<file path="config.mk">
export PLATFORM = asap7
export DESIGN_NAME = rr_switch_alloc
export DESIGN_NICKNAME = d
export VERILOG_FILES = /design/src/rtl/noc_arb_pkg.sv /design/src/rtl/rr_arb_cell.sv /design/src/rtl/rr_switch_alloc.sv
export SDC_FILE = /design/constraint.sdc
export NUM_CORES = 1
export LEC_CHECK = 0
export ABC_AREA = 0
export BUFFER_PORTS_ARGS = -buffer_cell BUFx3_ASAP7_75t_R
export CAP_MARGIN = 30
export CORE_ASPECT_RATIO = 1.75
export CORE_MARGIN = 0.5
export CORE_UTILIZATION = 40
export CORNER = TC
export DETAILED_ROUTE_END_ITERATION = 6
export GPL_TIMING_DRIVEN = 1
export SLEW_MARGIN = 40
export SYNTH_ARGS = -nofsm -noshare
export SYNTH_HDL_FRONTEND = slang
export SYNTH_SLANG_ARGS = --single-unit
</file>
<file path="constraint.sdc">
# times in ps, capacitances in fF
create_clock -name clk -period 420 [get_ports clk]
set_input_delay 84 -clock clk [delete_from_list [all_inputs] [get_ports clk]]
set_output_delay 84 -clock clk [all_outputs]
set_load 5 [all_outputs]
</file>
<file path="src/rtl/noc_arb_pkg.sv">
// Shared definitions for the NoC switch allocator.
//   ARB_RR / ARB_FIXED : arbitration mode encodings for the MODE parameter
//   alloc_state_t      : per-output allocation state (IDLE, LOCKED)
//   idx_w()            : width of a port index for a given port count
package noc_arb_pkg;

    localparam int ARB_RR    = 0;
    localparam int ARB_FIXED = 1;

    typedef enum logic {
        IDLE   = 1'b0,
        LOCKED = 1'b1
    } alloc_state_t;

    // Port-index width; never narrower than one bit so a 1-port build still
    // has a legal index register.
    function automatic int idx_w(input int n);
        return (n > 1) ? $clog2(n) : 1;
    endfunction

endpackage

</file>
<file path="src/rtl/rr_arb_cell.sv">
// One output port of the switch allocator: allocation FSM, owner register,
// priority pointer and winner search.
//   clk, rst : clock, asynchronous active-low reset
//   req      : req[i] = input i has a flit for this output
//   tail     : tail[i] = the current flit at input i is a tail
//   en       : this output can accept a flit this cycle
//   gnt      : gnt[i] = this output is owned by input i (one-hot or zero)
//   busy     : high while the output is LOCKED (doubles as the state view)
//   ptr      : current round-robin pointer
module rr_arb_cell
    import noc_arb_pkg::*;
#(
    parameter int  NUM_PORTS = 5,
    parameter int  MODE      = ARB_RR,
    parameter int  LOCK_PKT  = 1,
    localparam int PW        = idx_w(NUM_PORTS)
) (
    input  logic                 clk,
    input  logic                 rst,
    input  logic [NUM_PORTS-1:0] req,
    input  logic [NUM_PORTS-1:0] tail,
    input  logic                 en,
    output logic [NUM_PORTS-1:0] gnt,
    output logic                 busy,
    output logic [PW-1:0]        ptr
);

    alloc_state_t         state_q, state_d;
    logic [PW-1:0]        owner_q, owner_d;
    logic [PW-1:0]        ptr_q, ptr_d;
    logic [NUM_PORTS-1:0] gnt_q, gnt_d;
    logic [PW-1:0]        start;
    logic [PW-1:0]        win;
    logic                 found;
    logic                 xfer;
    logic                 rel;

    // Fixed priority is a round-robin search that always starts at input 0.
    assign start = (MODE == ARB_FIXED) ? '0 : ptr_q;

    // Two passes: first the inputs at or above start, then wrap to the
    // lowest requester. The second pass only matters if the first found none.
    always_comb begin
        found = 1'b0;
        win   = '0;
        for (int i = 0; i < NUM_PORTS; i++) begin
            if (!found && req[i] && (i >= int'(start))) begin
                found = 1'b1;
                win   = PW'(i);
            end
        end
        for (int i = 0; i < NUM_PORTS; i++) begin
            if (!found && req[i]) begin
                found = 1'b1;
                win   = PW'(i);
            end
        end
    end

    assign xfer = (state_q == LOCKED) && req[owner_q] && en;
    assign rel  = xfer && ((LOCK_PKT == 0) || tail[owner_q]);

    always_comb begin
        state_d = state_q;
        owner_d = owner_q;
        ptr_d   = ptr_q;
        gnt_d   = gnt_q;
        case (state_q)
            IDLE: begin
                if (en && found) begin
                    state_d = LOCKED;
                    owner_d = win;
                    gnt_d   = NUM_PORTS'(1) << win;
                end
            end
            LOCKED: begin
                // Other requesters are ignored here; only the owner's
                // release returns the output to arbitration.
                if (rel) begin
                    state_d = IDLE;
                    gnt_d   = '0;
                    ptr_d   = (owner_q == PW'(NUM_PORTS - 1)) ? '0 : owner_q + 1'b1;
                end
            end
        endcase
    end

    always_ff @(posedge clk or negedge rst) begin
        if (!rst) begin
            state_q <= IDLE;
            owner_q <= '0;
            ptr_q   <= '0;
            gnt_q   <= '0;
        end else begin
            state_q <= state_d;
            owner_q <= owner_d;
            ptr_q   <= ptr_d;
            gnt_q   <= gnt_d;
        end
    end

    assign gnt  = gnt_q;
    assign busy = (state_q == LOCKED);
    assign ptr  = ptr_q;

endmodule

</file>
<file path="src/rtl/rr_switch_alloc.sv">
// Switch allocator: one independent packet-locking arbiter per output port.
//   clk, rst : clock, asynchronous active-low reset
//   req_i    : req_i[i][o] = input i has a flit for output o
//   tail_i   : tail_i[i] = current flit at input i is a tail
//   en_i     : en_i[o] = output o has downstream credit this cycle
//   gnt_o    : gnt_o[o][i] = output o owned by input i (registered)
//   busy_o   : busy_o[o] = output o is LOCKED (registered)
//   dbg_ptr  : dbg_ptr[o] = round-robin pointer of output o
//
// Handshake: a flit moves from input i to output o in a cycle where
// gnt_o[o][i], req_i[i][o] and en_i[o] are all high. req_i acts as valid,
// en_i as ready; gnt_o only selects who may use the output. Neither side may
// assume a transfer without all three.
module rr_switch_alloc
    import noc_arb_pkg::*;
#(
    parameter int NUM_PORTS = 5,
    parameter int MODE      = ARB_RR,
    parameter int LOCK_PKT  = 1
) (
    input  logic                                       clk,
    input  logic                                       rst,
    input  logic [NUM_PORTS-1:0][NUM_PORTS-1:0]        req_i,
    input  logic [NUM_PORTS-1:0]                       tail_i,
    input  logic [NUM_PORTS-1:0]                       en_i,
    output logic [NUM_PORTS-1:0][NUM_PORTS-1:0]        gnt_o,
    output logic [NUM_PORTS-1:0]                       busy_o,
    output logic [NUM_PORTS-1:0][idx_w(NUM_PORTS)-1:0] dbg_ptr
);

    // Each cell wants the column of requests aimed at its output.
    logic [NUM_PORTS-1:0][NUM_PORTS-1:0] req_t;

    always_comb begin
        req_t = '0;
        for (int o = 0; o < NUM_PORTS; o++) begin
            for (int i = 0; i < NUM_PORTS; i++) begin
                req_t[o][i] = req_i[i][o];
            end
        end
    end

    for (genvar o = 0; o < NUM_PORTS; o++) begin : g_out
        rr_arb_cell #(
            .NUM_PORTS (NUM_PORTS),
            .MODE      (MODE),
            .LOCK_PKT  (LOCK_PKT)
        ) u_cell (
            .clk  (clk),
            .rst  (rst),
            .req  (req_t[o]),
            .tail (tail_i),
            .en   (en_i[o]),
            .gnt  (gnt_o[o]),
            .busy (busy_o[o]),
            .ptr  (dbg_ptr[o])
        );
    end

endmodule
</file>
<file path="asap7_excerpts/config.mk">
# From asap7/config.mk (excerpt)
# The design's config.mk overrides what is set with ?=.
export DONT_USE_CELLS          = *x1p*_ASAP7* *xp*_ASAP7*
export DONT_USE_CELLS          += SDF* ICG*
export IO_PLACER_H             ?= M4
export IO_PLACER_V             ?= M5
export PLACE_DENSITY ?= 0.60
export MIN_ROUTING_LAYER       ?= M2
export MIN_CLK_ROUTING_LAYER   ?= M4
export MAX_ROUTING_LAYER       ?= M7
</file>
<file path="asap7_excerpts/tech.lef">
# From asap7/lef/asap7_tech_1x_201209.lef (excerpt)
LAYER M2
  TYPE ROUTING ;
  DIRECTION HORIZONTAL ;
  WIDTH 0.018 ;
  PITCH 0.045 0.036 ;
END M2
LAYER M3
  TYPE ROUTING ;
  DIRECTION VERTICAL ;
  PITCH 0.036 ;
  WIDTH 0.018 ;
END M3
LAYER M4
  TYPE ROUTING ;
  DIRECTION HORIZONTAL ;
  PITCH 0.048 ;
  WIDTH 0.024 ;
END M4
LAYER M5
  TYPE ROUTING ;
  DIRECTION VERTICAL ;
  PITCH 0.048 ;
  WIDTH 0.024 ;
END M5
LAYER M6
  TYPE ROUTING ;
  DIRECTION HORIZONTAL ;
  PITCH 0.064 ;
  WIDTH 0.032 ;
END M6
LAYER M7
  TYPE ROUTING ;
  DIRECTION VERTICAL ;
  PITCH 0.064 ;
  WIDTH 0.032 ;
  TYPE ROUTING ;
  DIRECTION VERTICAL ;
END M7
# From asap7/lef/asap7sc7p5t_28_R_1x_220121a.lef (excerpt)
SITE asap7sc7p5t
  CLASS CORE ;
  SIZE 0.054 BY 0.270 ;
END asap7sc7p5t
</file>
<file path="asap7_excerpts/setRC.tcl">
# From asap7/setRC.tcl (excerpt)
# kohm/um and fF/um, for estimates until the routed wires are extracted.
set_layer_rc -layer M2 -resistance 4.62311E-02 -capacitance 1.84542E-01
set_layer_rc -layer M3 -resistance 3.63251E-02 -capacitance 1.53955E-01
set_layer_rc -layer M4 -resistance 2.03083E-02 -capacitance 1.89434E-01
set_layer_rc -layer M5 -resistance 1.93005E-02 -capacitance 1.71593E-01
set_layer_rc -layer M6 -resistance 1.18619E-02 -capacitance 1.76146E-01
set_layer_rc -layer M7 -resistance 1.25311E-02 -capacitance 1.47030E-01
set_wire_rc -signal -resistance 3.23151E-02 -capacitance 1.73323E-01
set_wire_rc -clock -resistance 5.13971E-02 -capacitance 1.44549E-01
</file>
<file path="asap7_excerpts/cells.lib">
/* Excerpt of the cell library that the flow read, with its values unchanged. Cells: for some kinds
   of gate, the type with the most instances after synthesis (run 1). Some cells of the worst setup
   path after layout (run 1) are included. Some of that path's arcs have their delay table, with
   only the index points near the path's slews and loads. Units and nominal conditions, the same in
   each file, are given once. Other cells, attributes and tables are omitted. */
/* asap7/lib/NLDM/asap7sc7p5t_AO_RVT_TT_nldm_211120.lib.gz */
library (asap7sc7p5t_AO_RVT_TT_nldm_211120) {
  delay_model : table_lookup;
  capacitive_load_unit (1,ff);
  leakage_power_unit : "1pW";
  time_unit : "1ps";
  voltage_unit : "1V";
  nom_temperature : 25;
  nom_voltage : 0.7;
  operating_conditions (PVT_0P7V_25C) {
    process : 1;
    temperature : 25;
    voltage : 0.7;
  }
  cell (AO21x1_ASAP7_75t_R) {
    area : 0.08748;
    leakage_power () {
      value : 121.333;
    }
    pin (Y) {
      direction : output;
      function : "(A1 * A2) + (B)";
      max_capacitance : 46.08;
    }
    pin (A1) {
      direction : input;
      capacitance : 0.556025;
      rise_capacitance : 0.556025;
      fall_capacitance : 0.547479;
    }
    pin (A2) {
      direction : input;
      capacitance : 0.57002;
      rise_capacitance : 0.57002;
      fall_capacitance : 0.56961;
    }
    pin (B) {
      direction : input;
      capacitance : 0.570737;
      rise_capacitance : 0.56451;
      fall_capacitance : 0.570737;
    }
  }
}
/* asap7/lib/NLDM/asap7sc7p5t_INVBUF_RVT_TT_nldm_220122.lib.gz */
library (asap7sc7p5t_INVBUF_RVT_TT_nldm_211120) {
  lu_table_template (delay_template_7x7_x1) {
    variable_1 : input_net_transition;
    variable_2 : total_output_net_capacitance;
  }
  cell (BUFx3_ASAP7_75t_R) {
    area : 0.08748;
    leakage_power () {
      value : 204.636;
    }
    pin (Y) {
      direction : output;
      function : "A";
      max_capacitance : 92.16;
      timing () {
        related_pin : "A";
        timing_sense : positive_unate;
        timing_type : combinational;
        cell_rise (delay_template_7x7_x1) {
          index_1 ("40, 80");
          index_2 ("2.88, 5.76");
          values ( \
            "28.069, 32.3295", \
            "35.2581, 39.5581" \
          );
        }
      }
    }
    pin (A) {
      direction : input;
      capacitance : 0.62959;
      rise_capacitance : 0.62959;
      fall_capacitance : 0.629566;
    }
  }
  cell (INVx1_ASAP7_75t_R) {
    area : 0.04374;
    leakage_power () {
      value : 51.1588;
    }
    pin (Y) {
      direction : output;
      function : "!A";
      max_capacitance : 46.08;
      timing () {
        related_pin : "A";
        timing_sense : negative_unate;
        timing_type : combinational;
        cell_rise (delay_template_7x7_x1) {
          index_1 ("40, 80");
          index_2 ("1.44, 2.88, 5.76");
          values ( \
            "20.6986, 28.2361, 39.9619", \
            "28.1233, 38.7407, 54.3196" \
          );
        }
      }
    }
    pin (A) {
      direction : input;
      capacitance : 0.619928;
      rise_capacitance : 0.619928;
      fall_capacitance : 0.619647;
    }
  }
}
/* asap7/lib/NLDM/asap7sc7p5t_SEQ_RVT_TT_nldm_220123.lib */
library (asap7sc7p5t_SEQ_RVT_TT_nldm_220123) {
  lu_table_template (delay_template_7x7) {
    variable_1 : input_net_transition;
    variable_2 : total_output_net_capacitance;
  }
  cell (DFFASRHQNx1_ASAP7_75t_R) {
    area : 0.37908;
    leakage_power () {
      value : 288.555;
    }
    pin (QN) {
      direction : output;
      function : "IQN";
      max_capacitance : 46.08;
      timing () {
        related_pin : "CLK";
        timing_sense : non_unate;
        timing_type : rising_edge;
        cell_fall (delay_template_7x7) {
          index_1 ("20, 40");
          index_2 ("2.88, 5.76, 11.52");
          values ( \
            "72.3062, 85.7377, 107.359", \
            "77.9739, 91.4094, 113.046" \
          );
        }
      }
    }
    pin (CLK) {
      direction : input;
      capacitance : 0.462899;
      rise_capacitance : 0.462899;
      fall_capacitance : 0.461096;
    }
    pin (D) {
      direction : input;
      capacitance : 0.561679;
      rise_capacitance : 0.561679;
      fall_capacitance : 0.558755;
    }
    pin (RESETN) {
      direction : input;
      capacitance : 0.73979;
      rise_capacitance : 0.73979;
      fall_capacitance : 0.737324;
    }
    pin (SETN) {
      direction : input;
      capacitance : 1.07945;
      rise_capacitance : 1.07724;
      fall_capacitance : 1.07945;
    }
    ff (IQN,IQNN) {
      clear : "!SETN";
      clocked_on : "CLK";
      next_state : "!D";
      preset : "!RESETN";
    }
  }
}
/* asap7/lib/NLDM/asap7sc7p5t_SIMPLE_RVT_TT_nldm_211120.lib.gz */
library (asap7sc7p5t_SIMPLE_RVT_TT_nldm_211120) {
  cell (AND2x2_ASAP7_75t_R) {
    area : 0.08748;
    leakage_power () {
      value : 149.786;
    }
    pin (Y) {
      direction : output;
      function : "(A * B)";
      max_capacitance : 92.16;
    }
    pin (A) {
      direction : input;
      capacitance : 0.483326;
      rise_capacitance : 0.483326;
      fall_capacitance : 0.470103;
    }
    pin (B) {
      direction : input;
      capacitance : 0.526322;
      rise_capacitance : 0.526025;
      fall_capacitance : 0.526322;
    }
  }
}
</file>
The excerpt's cells in the synthesized netlist (run 1)
cells by type
  cell type         count  total area (um2)
  INVx1             83     3.630
  AO21x1            61     5.336
  DFFASRHQNx1       60     22.745
  AND2x2            35     3.062
  BUFx3             20     1.750
  other types (33)  280    34.671
  all cells         539    71.194

Cell delays on the worst setup path of the routed design (run 1)
With extracted wires. A load is pins plus wire; the timer also models wire resistance, so a delay can differ from the table's value at that load.

start of the path
  kind = register to output
  launch clock arrival = 62.7 ps

arc by arc
  cell type    timing arc  transitions   input wire delay (ps)  input transition (ps)  output load (fF)  cell delay (ps)  arrival at the output (ps)
  DFFASRHQNx1  CLK -> QN   rise -> fall  0.0                    21.5                   6.95              90.0             152.6
  INVx1        A -> Y      fall -> rise  0.7                    66.6                   3.36              37.5             190.9
  BUFx3        A -> Y      rise -> rise  0.3                    45.5                   5.09              32.1             223.3

end of the path
  data arrival time = 223.7 ps
  required time = 336.0 ps
  slack = 112.3 ps

==> impl_metrics.py, run 1 <==
metrics = {
    "die": {
        "die_w_um": 11.1,
        "die_area_um2": 207,
        "dieHeight_um": 18.6,
        "initial_core_util_pct": 40.4,
        "core_area_um2": 176,
        "io_pins": 82,
        "rows": 65,
    },
    "route": {
        "route.m3.wl_um": 969,
        "dr.pass1.iters": 4,
        "wl_m4_um": 84,
        "via_per_inst": 6.94,
        "wl_per_cell_um": 2.01,
        "detail-route-antenna-nets": 0,
        "wirelength_m2_um": 469,
        "drtIter0Drc": 139,
        "num_vias": 5453,
        "drcViolationCount": 0,
        "wl_um": 1580,
    },
    "worst_setup_path": {
        "path_class": "register to output port",
        "reg2reg_slack_ps": 118,
        "crit_slowest_cell": "DFFASRHQNx1",
        "rr_endpoint": "g_out[3].u_cell.gnt[0]$_DFFE_PN0P_",
        "cp-endpoint": "busy_o[0]",
        "path_delay_family": "flip-flops",
        "critPathMaxStageDelay_ps": 90,
        "crit_required_ps": 336,
        "crit_buf_inv": 2,
        "worstPathArrival_ps": 224,
        "critPathLaunchType": "register",
        "crit_path_max_fanout": 7,
        "setup.worst_path.start": "g_out[0].u_cell.busy$_DFF_PN0_",
        "cp.depth": 2,
        "rr_worst_depth": 5,
        "worstReg2RegStart": "g_out[3].u_cell.ptr[1]$_DFFE_PN0P_",
        "cp-end-kind": "output port",
        "path_cells": "INVx1 -> BUFx3",
    },
    "synth": {
        "synth_compound_area_share_pct": 35.5,
        "ys_async_sr_fraction_pct": 100,
        "synthAdderAreaFrac_pct": 0,
        "yosysTopAreaCellShare_pct": 31.9,
        "ys_top_cells_by_area": "DFFASRHQNx1 (32%), AO21x1 (7.5%), AO31x2 (6.9%)",
        "synth_area_um2": 71.2,
        "synth.distinct_cells": 38,
        "postSynthAreaPerCell_um2": 0.132,
        "ys_ff_latch": 60,
        "synth_xor_area_share_pct": 2.25,
        "syn_inst": 539,
        "synth.yosys.seq_area_share_pct": 31.9,
        "synth_comb_area_leader": "compound AO/OA/AOI/OAI gates",
        "ys.flop_type": "DFFASRHQNx1",
        "synth_top_area_cell": "DFFASRHQNx1",
        "synth-simple-area-share_pct": 20.1,
        "yosysWarningCount": 1,
    },
    "sta": {
        "slew_violations": 0,
        "tightest_slew_ps": 98.5,
        "setup_tns_ps": 0,
        "rsz0062_at_grt": "no",
        "worst_clock_skew_ps": 5.27,
        "setup_violations": 0,
        "fmax_ghz": 3.25,
        "fin_crit_sh_pct": 73.3,
        "hold_viol_final": 0,
        "min_period_ps": 308,
        "slew_headroom_pct": 69.2,
    },
    "pwr": {
        "irDropWorstVdd_uv": 3440,
        "power_density_nw_per_um2": 14400,
        "total_leakage_power_nw": 58.2,
    },
    "run": {
        "maxCapViolations": 0,
    },
    "cells_and_area": {
        "area_delta_synth_final_pct": 17.2,
        "diodes": 0,
        "drive_above_1_share_pct": 32.8,
        "fin_util_pct": 47.3,
        "nets": 690,
        "fill_cells": 949,
    },
    "outcome": {
        "status": "complete, no violations",
    },
    "cts": {
        "clk_latency_ps": 64,
        "clockRootBuffer": "BUFx4",
        "cts_buffers": 9,
        "htree_levels": 3,
        "cts_num_sinks": 60,
        "cts_tree": "built",
        "post_cts_resized": 0,
        "path_clk_slew_ps": 21,
        "hold_buffers": 0,
        "cts_setup_buffers": 0,
        "clockBufferDepth": 2,
    },
    "placement": {
        "gp_congestion": 0.545,
        "port_buffers": 81,
        "dp.final_hpwl_um": 1270,
    },
    "global_routing": {
        "grt_usage_pct": 9.64,
        "grt_first_pass_wirelength_um": 2530,
        "gr-total-overflow": 0,
        "grt_pass1_vias": 5337,
        "grt_max_degree": 61,
    },
    "hold_path": {
        "min_path_type": "input port to async pin",
    },
}
worst min path at each step:
stage | endpoint | slack, ps
2_1_floorplan | g_out[0].u_cell.busy$_DFF_PN0_ | 63
3_3_place_gp | g_out[0].u_cell.gnt[3]$_DFFE_PN0P_ | 70
3_5_place_dp | g_out[1].u_cell.gnt[2]$_DFFE_PN0P_ | 70
4_1_cts | g_out[1].u_cell.owner_q[2]$_DFFE_PN0P_ | 48
5_1_grt | g_out[4].u_cell.gnt[4]$_DFFE_PN0P_ | 10
6_report | g_out[4].u_cell.gnt[4]$_DFFE_PN0P_ | 14
stage by stage:
step	setup slack [ps]	area [um2]	hold WS, ps	power, mW	instances
6_report	112	83.4	14.2	1.20	786
5_1_grt	103	83.4	10.0	1.25	786
4_1_cts	111	82.8	48.3	1.21	784
3_5_place_dp	111	81.2	70.1	1.08	770
3_3_place_gp	116	81.2	70.1	1.07	770
2_1_floorplan	136	73.8	62.8	0.959	598
cell families after synthesis:
logic type | Yosys count
XOR/XNOR | 10
AND/OR/NAND/NOR | 148
flip-flops | 60
other | 1
AO/OA/AOI/OAI | 196
buffers and inverters | 124
final cells by class:
| cell class | count | area, um2 | area share (%) |
|---|---|---|---|
| multi-input cells | 354 | 41.2 | 49.4 |
| flip-flops and latches | 60 | 22.7 | 27.3 |
| repair buffers | 83 | 7.73 | 9.26 |
| well taps | 130 | 3.79 | 4.54 |
| inverters | 85 | 3.75 | 4.49 |
| tie cells | 60 | 2.62 | 3.15 |
| clock buffers | 13 | 1.55 | 1.85 |
| clock inverters | 1 | 0.0729 | 0.0874 |
synth_stat cells (13+ instances only):
library cell,instances
AND2x2,35
AOI21x1,20
DFFASRHQNx1,60
AND3x1,25
AO31x2,21
OA21x2,15
BUFx2,13
BUFx3,20
AOI22x1,15
AOI211x1,18
AO21x1,61
NAND2x1,17
INVx1,83
cell usage in the layout, fill, tap and decap left out, types with 15 or more instances in the layout:
| cell type | count |
|---|---|
| INVx1 | 83 |
| OA21x2 | 15 |
| DFFASRHQNx1 | 60 |
| TIEHIx1 | 60 |
| BUFx3 | 81 |
| NAND2x1 | 17 |
| AND2x2 | 35 |
| AND3x1 | 25 |
| AOI22x1 | 15 |
| AOI211x1 | 18 |
| AO31x2 | 21 |
| AO21x1 | 61 |
| AOI21x1 | 20 |
flip-flops by register name, indices dropped and copies added (netlist names):
name,count
g_out.u_cell.ptr,15
g_out.u_cell.owner_q,15
g_out.u_cell.gnt,25
g_out.u_cell.busy,5
routing by layer:
metal | GRT usage, % | share of wire, %
M5 | 3.28 | 3.7
M4 | 2.01 | 5.3
M7 | 0 | 0
M3 | 24.1 | 61
M6 | 0 | 0
M2 | 16.4 | 30
power by group:
part           total [mW]  internal (mW)  leakage, nW  switching (mW)
Sequential          0.370          0.257         9.83           0.113
Combinational       0.707          0.323         46.4           0.384
Clock               0.128         0.0674         2.00          0.0604
Total                1.20          0.648         58.2           0.557
worst reg2reg max path, stage by stage, from the launching register on:
cell and delay [ps]:
DFFASRHQNx1 100, AOI211x1 51, OA211x2 45, OAI21x1 16, AND5x1 45, AO31x2 27
No activity file was read; power rests on OpenSTA's default activity.
==> run 2: changes to the inputs <==
--- a/config.mk
+++ b/config.mk
@@ -5,7 +5,7 @@
 export SDC_FILE = /design/constraint.sdc
 export NUM_CORES = 1
 export LEC_CHECK = 0
-export ABC_AREA = 0
+export ABC_AREA = 1
 export BUFFER_PORTS_ARGS = -buffer_cell BUFx3_ASAP7_75t_R
 export CAP_MARGIN = 30
 export CORE_ASPECT_RATIO = 1.75
==> constraint.sdc (replaced) <==
# times in ps, capacitances in fF
create_clock -name clk -period 280 [get_ports clk]
set_input_delay 56 -clock clk [delete_from_list [all_inputs] [get_ports clk]]
set_output_delay 56 -clock clk [all_outputs]
set_load 5 [all_outputs]
==> run 2 against run 1 <==
The flow now finishes with violations (negative setup slack). Synthesized cell count grew 12%. Global-route usage shrank 0.18 points. Routed wire length shrank 2.1%. Sequential share of layout area shrank 4.3 points. Final cell count grew 26%. Register-to-register slack lost 120 ps. Worst setup slack lost 120 ps. Clock-buffer cell count grew 3. Non-clock buffer count grew 113. Critical path depth grew 7. Critical endpoint is now g_out[3].u_cell.gnt[2]$_DFFE_PN0P_. Largest power group unchanged.
==> impl_metrics.py, run 2 <==
metrics = {
    "placement": {
        "dp.final_hpwl_um": 1300,
        "port_buffers": 81,
        "place_inst": 948,
        "gp_congestion": 0.545,
        "place_ws_ps": -7.92,
    },
    "worst_setup_path": {
        "critPathLaunchType": "register",
        "crit_path_max_fanout": 5,
        "crit_required_ps": 325,
        "worstPathArrival_ps": 329,
        "rr_endpoint": "g_out[3].u_cell.gnt[2]$_DFFE_PN0P_",
        "path_class": "register to register",
        "reg2reg_slack_ps": -4,
        "rr_worst_depth": 9,
        "worstReg2RegStart": "g_out[3].u_cell.ptr[1]$_DFFE_PN0P_",
        "cp-end-kind": "register",
    },
    "die": {
        "initial_core_util_pct": 40.8,
        "die_w_um": 11.2,
        "die_area_um2": 211,
        "core_area_um2": 178,
        "dieHeight_um": 18.8,
        "io_pins": 82,
        "rows": 65,
    },
    "cts": {
        "cts_tree": "built",
        "path_clk_slew_ps": 20,
        "htree_levels": 3,
        "clk_latency_ps": 63,
        "clockRootBuffer": "BUFx4",
        "cts_num_sinks": 60,
        "cts_buffers": 9,
        "clockBufferDepth": 2,
    },
    "cells_and_area": {
        "largest_reg_flops": 25,
        "fill_cells": 1068,
        "nets": 894,
        "final_common_cell": "BUFx3",
        "area_delta_synth_final_pct": 36.3,
        "finalNonFillerCells": 992,
        "drive_above_1_share_pct": 33.3,
        "layout_common_cells": "BUFx3 (175), INVx1 (116), NAND2x1 (81)",
        "diodes": 0,
    },
    "synth": {
        "postSynthAreaPerCell_um2": 0.120,
        "ys_ff_latch": 60,
        "syn_inst": 606,
        "ys.flop_type": "DFFASRHQNx1",
        "ys_top_cells_by_area": "DFFASRHQNx1 (31%), OAI21x1 (11%), NAND2x1 (10%)",
        "yosysTopAreaCellShare_pct": 31.3,
        "synthTopCellsByCount": "INVx1 (118), NAND2x1 (86), OAI21x1 (67)",
        "yosysWarningCount": 1,
        "synth_top_area_cell": "DFFASRHQNx1",
        "synth_area_um2": 72.7,
        "synth.yosys.seq_area_share_pct": 31.3,
        "ys_async_sr_fraction_pct": 100,
        "synth.distinct_cells": 29,
        "yosysMostFrequentCell": "INVx1",
    },
    "route": {
        "detail-route-antenna-nets": 0,
        "via_per_inst": 5.78,
        "drtIter0Drc": 53,
        "dr.pass1.iters": 2,
        "wl_um": 1550,
        "wl_per_cell_um": 1.56,
        "num_vias": 5734,
        "drcViolationCount": 0,
    },
    "sta": {
        "hold_viol_final": 0,
        "slew_violations": 0,
        "tightest_slew_ps": 62.6,
        "rsz0062_at_grt": "yes",
        "setup_violations": 8,
        "min_period_ps": 284,
        "fin_crit_sh_pct": 101,
        "worst_clock_skew_ps": 3.77,
        "slew_headroom_pct": 80.4,
        "fin_ws_ps": -3.73,
        "fmax_ghz": 3.52,
        "setup_tns_ps": -16.6,
    },
    "pwr": {
        "power_density_nw_per_um2": 22400,
        "total_leakage_power_nw": 80.5,
        "total_power_mw": 2.22,
        "irDropWorstVdd_uv": 6890,
    },
    "global_routing": {
        "grt_pass1_vias": 5793,
        "gr-total-overflow": 0,
        "grt_first_pass_wirelength_um": 2580,
        "grt_max_degree": 29,
        "grt_usage_pct": 9.46,
    },
    "outcome": {
        "status": "finished with violations",
        "violations": "negative setup slack",
    },
    "hold_path": {
        "min_path_type": "input port to async pin",
    },
    "run": {
        "maxCapViolations": 0,
    },
}
[run 2: kinds of logic after synthesis]
group	after synthesis	share of synthesized area [%]
AND/OR/NAND/NOR	247	34.5
AO/OA/AOI/OAI	153	23.7
buffers and inverters	142	9.86
flip-flops	60	31.3
XOR/XNOR	3	0.661
other	1	0.0601
[run 2: final cells by class]
type	count	area [um2]	share of cell area [%]
multi-input combinational	403	43.8	44.2
sequential	60	22.7	22.9
inverter	127	5.77	5.83
timing repair buffer	196	18.5	18.7
tap	130	3.79	3.82
clock buffer	16	1.87	1.88
tie	60	2.62	2.65
[run 2: timing repair]
| item | 4_1_cts | 5_1_grt |
|---|---|---|
| hold buffers | 2 | 0 |
| pin swaps | 16 | 39 |
| endpoints found under the hold margin | 8 | 0 |
| resized for setup | 2 | 10 |
| setup buffers | 13 | 13 |
| gates cloned | 0 | 0 |
| endpoints found under the setup margin | 32 | 36 |
[run 2: per-stage QoR]
| step | utilization [%] | instance area [um2] | hold WS [ps] |
|---|---|---|---|
| floorplan | - | 75.5 | 34.8 |
| global placement | 52.2 | 93.1 | 57.5 |
| detailed placement | 52.6 | 93.7 | 55.3 |
| CTS | 54.5 | 97.2 | 17.7 |
| global route | 55.6 | 99.1 | 15.7 |
| finish | 55.6 | 99.1 | 18.9 |
[run 2: critical path, stage by stage (launching register included)]
cell,delay (ps)
DFFASRHQNx1,83
NAND2x1,32
AOI21x1,18
NOR2x1,17
NAND3x1,15
BUFx3,23
OAI21x1,22
AND3x1,32
NAND2x1,11
NAND2x1,13
[run 2: worst max-delay path by stage]
stage                                                 startpoint                                  to  slack, ps  cells past startpoint
after floorplan               g_out[1].u_cell.ptr[2]$_DFFE_PN0P_  g_out[1].u_cell.gnt[0]$_DFFE_PN0P_        -24                      8
final                         g_out[3].u_cell.ptr[1]$_DFFE_PN0P_  g_out[3].u_cell.gnt[2]$_DFFE_PN0P_         -4                      9
after global routing      g_out[3].u_cell.owner_q[0]$_DFFE_PN0P_  g_out[3].u_cell.ptr[1]$_DFFE_PN0P_        -17                     11
after detailed placement  g_out[3].u_cell.owner_q[0]$_DFFE_PN0P_  g_out[3].u_cell.gnt[0]$_DFFE_PN0P_         -8                     10
after global placement    g_out[0].u_cell.owner_q[0]$_DFFE_PN0P_  g_out[0].u_cell.gnt[1]$_DFFE_PN0P_         -3                     11
after CTS                 g_out[3].u_cell.owner_q[0]$_DFFE_PN0P_  g_out[3].u_cell.ptr[1]$_DFFE_PN0P_         -5                     11
[run 2: report_power, final]
part / leakage (nW) / internal (mW) / total, mW / switching, mW
Clock: 2.30 / 0.118 / 0.209 / 0.0907
Sequential: 9.52 / 0.383 / 0.466 / 0.0829
Combinational: 68.7 / 0.666 / 1.54 / 0.878
Total: 80.5 / 1.17 / 2.22 / 1.05
[run 2: layer usage]
metal  vias to the layer above  wire (um)  global-route usage, %
M2                        3149        481                   16.8
M6                           0          0                      0
M5                           0         44                   3.05
M3                         174        951                   23.2
M1                        2351          -                      -
M4                          60         72                   1.76
M7                           -          0                      0
==> run 3: changes to the inputs <==
--- a/config.mk
+++ b/config.mk
@@ -12,6 +12,7 @@
 export CORE_MARGIN = 0.5
 export CORE_UTILIZATION = 40
 export CORNER = TC
+export CTS_BUF_LIST = BUFx4_ASAP7_75t_R BUFx8_ASAP7_75t_R
 export DETAILED_ROUTE_END_ITERATION = 6
 export GPL_TIMING_DRIVEN = 1
 export SLEW_MARGIN = 40
==> run 3 against run 2 <==
The run still ends with negative setup slack unresolved. First-iteration DRC count decreased by 13%. Global-route usage about the same. Non-clock buffer count increased by 1. Register-to-register slack about the same. Combinational power about the same.
==> impl_metrics.py, run 3 (synthesis results as in run 2) <==
metrics = {
    "sta": {
        "fmax_ghz": 3.52,
        "min_period_ps": 284,
        "slew_headroom_pct": 80.4,
        "tightest_slew_ps": 62.6,
        "hold_viol_final": 0,
        "setup_violations": 9,
        "rsz0062_at_grt": "yes",
        "hold_ws_ps": 18.8,
        "setup_tns_ps": -18.0,
        "slew_violations": 0,
        "fin_ws_ps": -3.74,
        "worst_clock_skew_ps": 3.91,
        "fin_crit_sh_pct": 101,
    },
    "placement": {
        "port_buffers": 81,
        "place_inst": 948,
        "dp.final_hpwl_um": 1300,
        "gp_congestion": 0.545,
        "place_area_um2": 93.7,
    },
    "pwr": {
        "combPwrFrac_pct": 69.8,
        "p_sw_mw": 1.05,
        "switching_share_pct": 47.5,
        "total_leakage_power_nw": 80.5,
        "total_power_mw": 2.21,
        "p_int_mw": 1.16,
        "pwr-share-seq_pct": 21.0,
        "power_density_nw_per_um2": 22300,
        "irDropWorstVdd_uv": 6900,
        "pwr-share-clk_pct": 9.2,
    },
    "global_routing": {
        "grt_pass1_vias": 5781,
        "gr-total-overflow": 0,
        "grt_max_degree": 29,
        "grt_first_pass_wirelength_um": 2580,
        "grt_usage_pct": 9.45,
    },
    "worst_setup_path": {
        "crit_required_ps": 325,
        "crit_path_max_fanout": 4,
        "critPathLaunchType": "register",
        "path_class": "register to register",
        "worstPathArrival_ps": 328,
        "cp-end-kind": "register",
    },
    "outcome": {
        "violations": "negative setup slack",
        "status": "finished with violations",
    },
    "cells_and_area": {
        "nets": 895,
        "finalInstanceArea_um2": 99.1,
        "largest_reg_flops": 25,
        "area_delta_synth_final_pct": 36.3,
        "fill_cells": 1067,
        "layout_common_cells": "BUFx3 (176), INVx1 (116), NAND2x1 (81)",
        "finalNonFillerCells": 993,
        "diodes": 0,
        "drive_above_1_share_pct": 33.4,
        "final_common_cell": "BUFx3",
    },
    "route": {
        "detail-route-antenna-nets": 0,
        "wl_m4_um": 67,
        "via_per_inst": 5.79,
        "drcViolationCount": 0,
        "num_vias": 5745,
        "wl_per_cell_um": 1.56,
        "wl_um": 1550,
        "wirelength_m2_um": 485,
        "drtIter0Drc": 46,
        "dr.pass1.iters": 2,
        "route.m3.wl_um": 947,
    },
    "cts": {
        "clockBufferDepth": 2,
        "cts_tree": "built",
        "cts_num_sinks": 60,
        "clk_latency_ps": 63,
        "cts_buffers": 9,
        "clockRootBuffer": "BUFx4",
        "path_clk_slew_ps": 21,
        "htree_levels": 3,
    },
    "die": {
        "dieHeight_um": 18.8,
        "die_w_um": 11.2,
        "core_area_um2": 178,
        "initial_core_util_pct": 40.8,
        "die_area_um2": 211,
        "io_pins": 82,
        "rows": 65,
    },
    "run": {
        "maxCapViolations": 0,
    },
    "hold_path": {
        "min_path_type": "input port to async pin",
    },
}
==> run 3: cell type report <==
| cell class | count | area [um2] | share of cell area (%) |
|---|---|---|---|
| clock inverter | 1 | 0.0583 | 0.0588 |
| multi-input combinational | 403 | 43.8 | 44.1 |
| inverter | 127 | 5.77 | 5.82 |
| sequential | 60 | 22.7 | 22.9 |
| timing repair buffer | 197 | 18.6 | 18.8 |
| clock buffer | 15 | 1.75 | 1.76 |
| tap | 130 | 3.79 | 3.82 |
| tie | 60 | 2.62 | 2.65 |
==> run 3: timing repair <==
| item | in CTS | in global routing |
|---|---|---|
| hold buffers | 2 | 0 |
| resized for setup | 2 | 10 |
| gates cloned | 0 | 0 |
| setup buffers | 13 | 14 |
| setup endpoints to repair | 32 | 36 |
| pin swaps | 16 | 37 |
| hold endpoints to repair | 8 | 0 |
==> run 3: path summary, 6_finish.rpt <==
| check | from | end | slack [ps] | cells past startpoint |
|---|---|---|---|---|
| max | g_out[3].u_cell.owner_q[0]$_DFFE_PN0P_ | g_out[3].u_cell.ptr[1]$_DFFE_PN0P_ | -4 | 11 |
| min | rst | g_out[0].u_cell.gnt[3]$_DFFE_PN0P_ | 19 | 3 |
| max reg2reg | g_out[3].u_cell.owner_q[0]$_DFFE_PN0P_ | g_out[3].u_cell.ptr[1]$_DFFE_PN0P_ | -4 | 11 |
| min reg2reg | g_out[1].u_cell.gnt[4]$_DFFE_PN0P_ | g_out[1].u_cell.gnt[4]$_DFFE_PN0P_ | 56 | 1 |
| max in group asynchronous | rst | g_out[3].u_cell.gnt[1]$_DFFE_PN0P_ | 204 | 4 |
| min in group clk | req_i[20] | g_out[0].u_cell.gnt[0]$_DFFE_PN0P_ | 26 | 4 |
==> run 3: power groups by stage <==
stage / sequential (mW) / clock (mW) / combinational (mW)
floorplan: 0.480 / 0 / 1.05
global placement: 0.479 / 0 / 1.45
detailed placement: 0.480 / 0 / 1.46
CTS: 0.467 / 0.207 / 1.51
global route: 0.473 / 0.214 / 1.61
finish: 0.466 / 0.202 / 1.54
==> run 3: worst max-delay path: stages, from the launching register on <==
cell	delay, ps
DFFASRHQNx1	77
INVx2	23
NOR2x1	19
NAND2x1	17
NAND2x1	11
OAI21x1	18
INVx1	12
AOI21x1	15
NOR2x1	21
BUFx3	27
NOR2x1	10
AO21x1	16
==> run 3: routing by layer <==
layer	track usage, %	vias up	share of wire (%)
M7	0	-	0
M6	0	0	0
M5	2.99	0	2.9
M1	-	2353	-
M3	23.2	179	61
M4	1.76	61	4.3
M2	16.8	3152	31
==> run 3: metrics by stage <==
step / worst slack [ps] / utilization [%]
final: -3.74 / 55.6
after global routing: -16.6 / 55.6
after CTS: -4.70 / 54.5
after detailed placement: -7.92 / 52.6
after global placement: -2.94 / 52.2
after floorplan: -24.2 / -
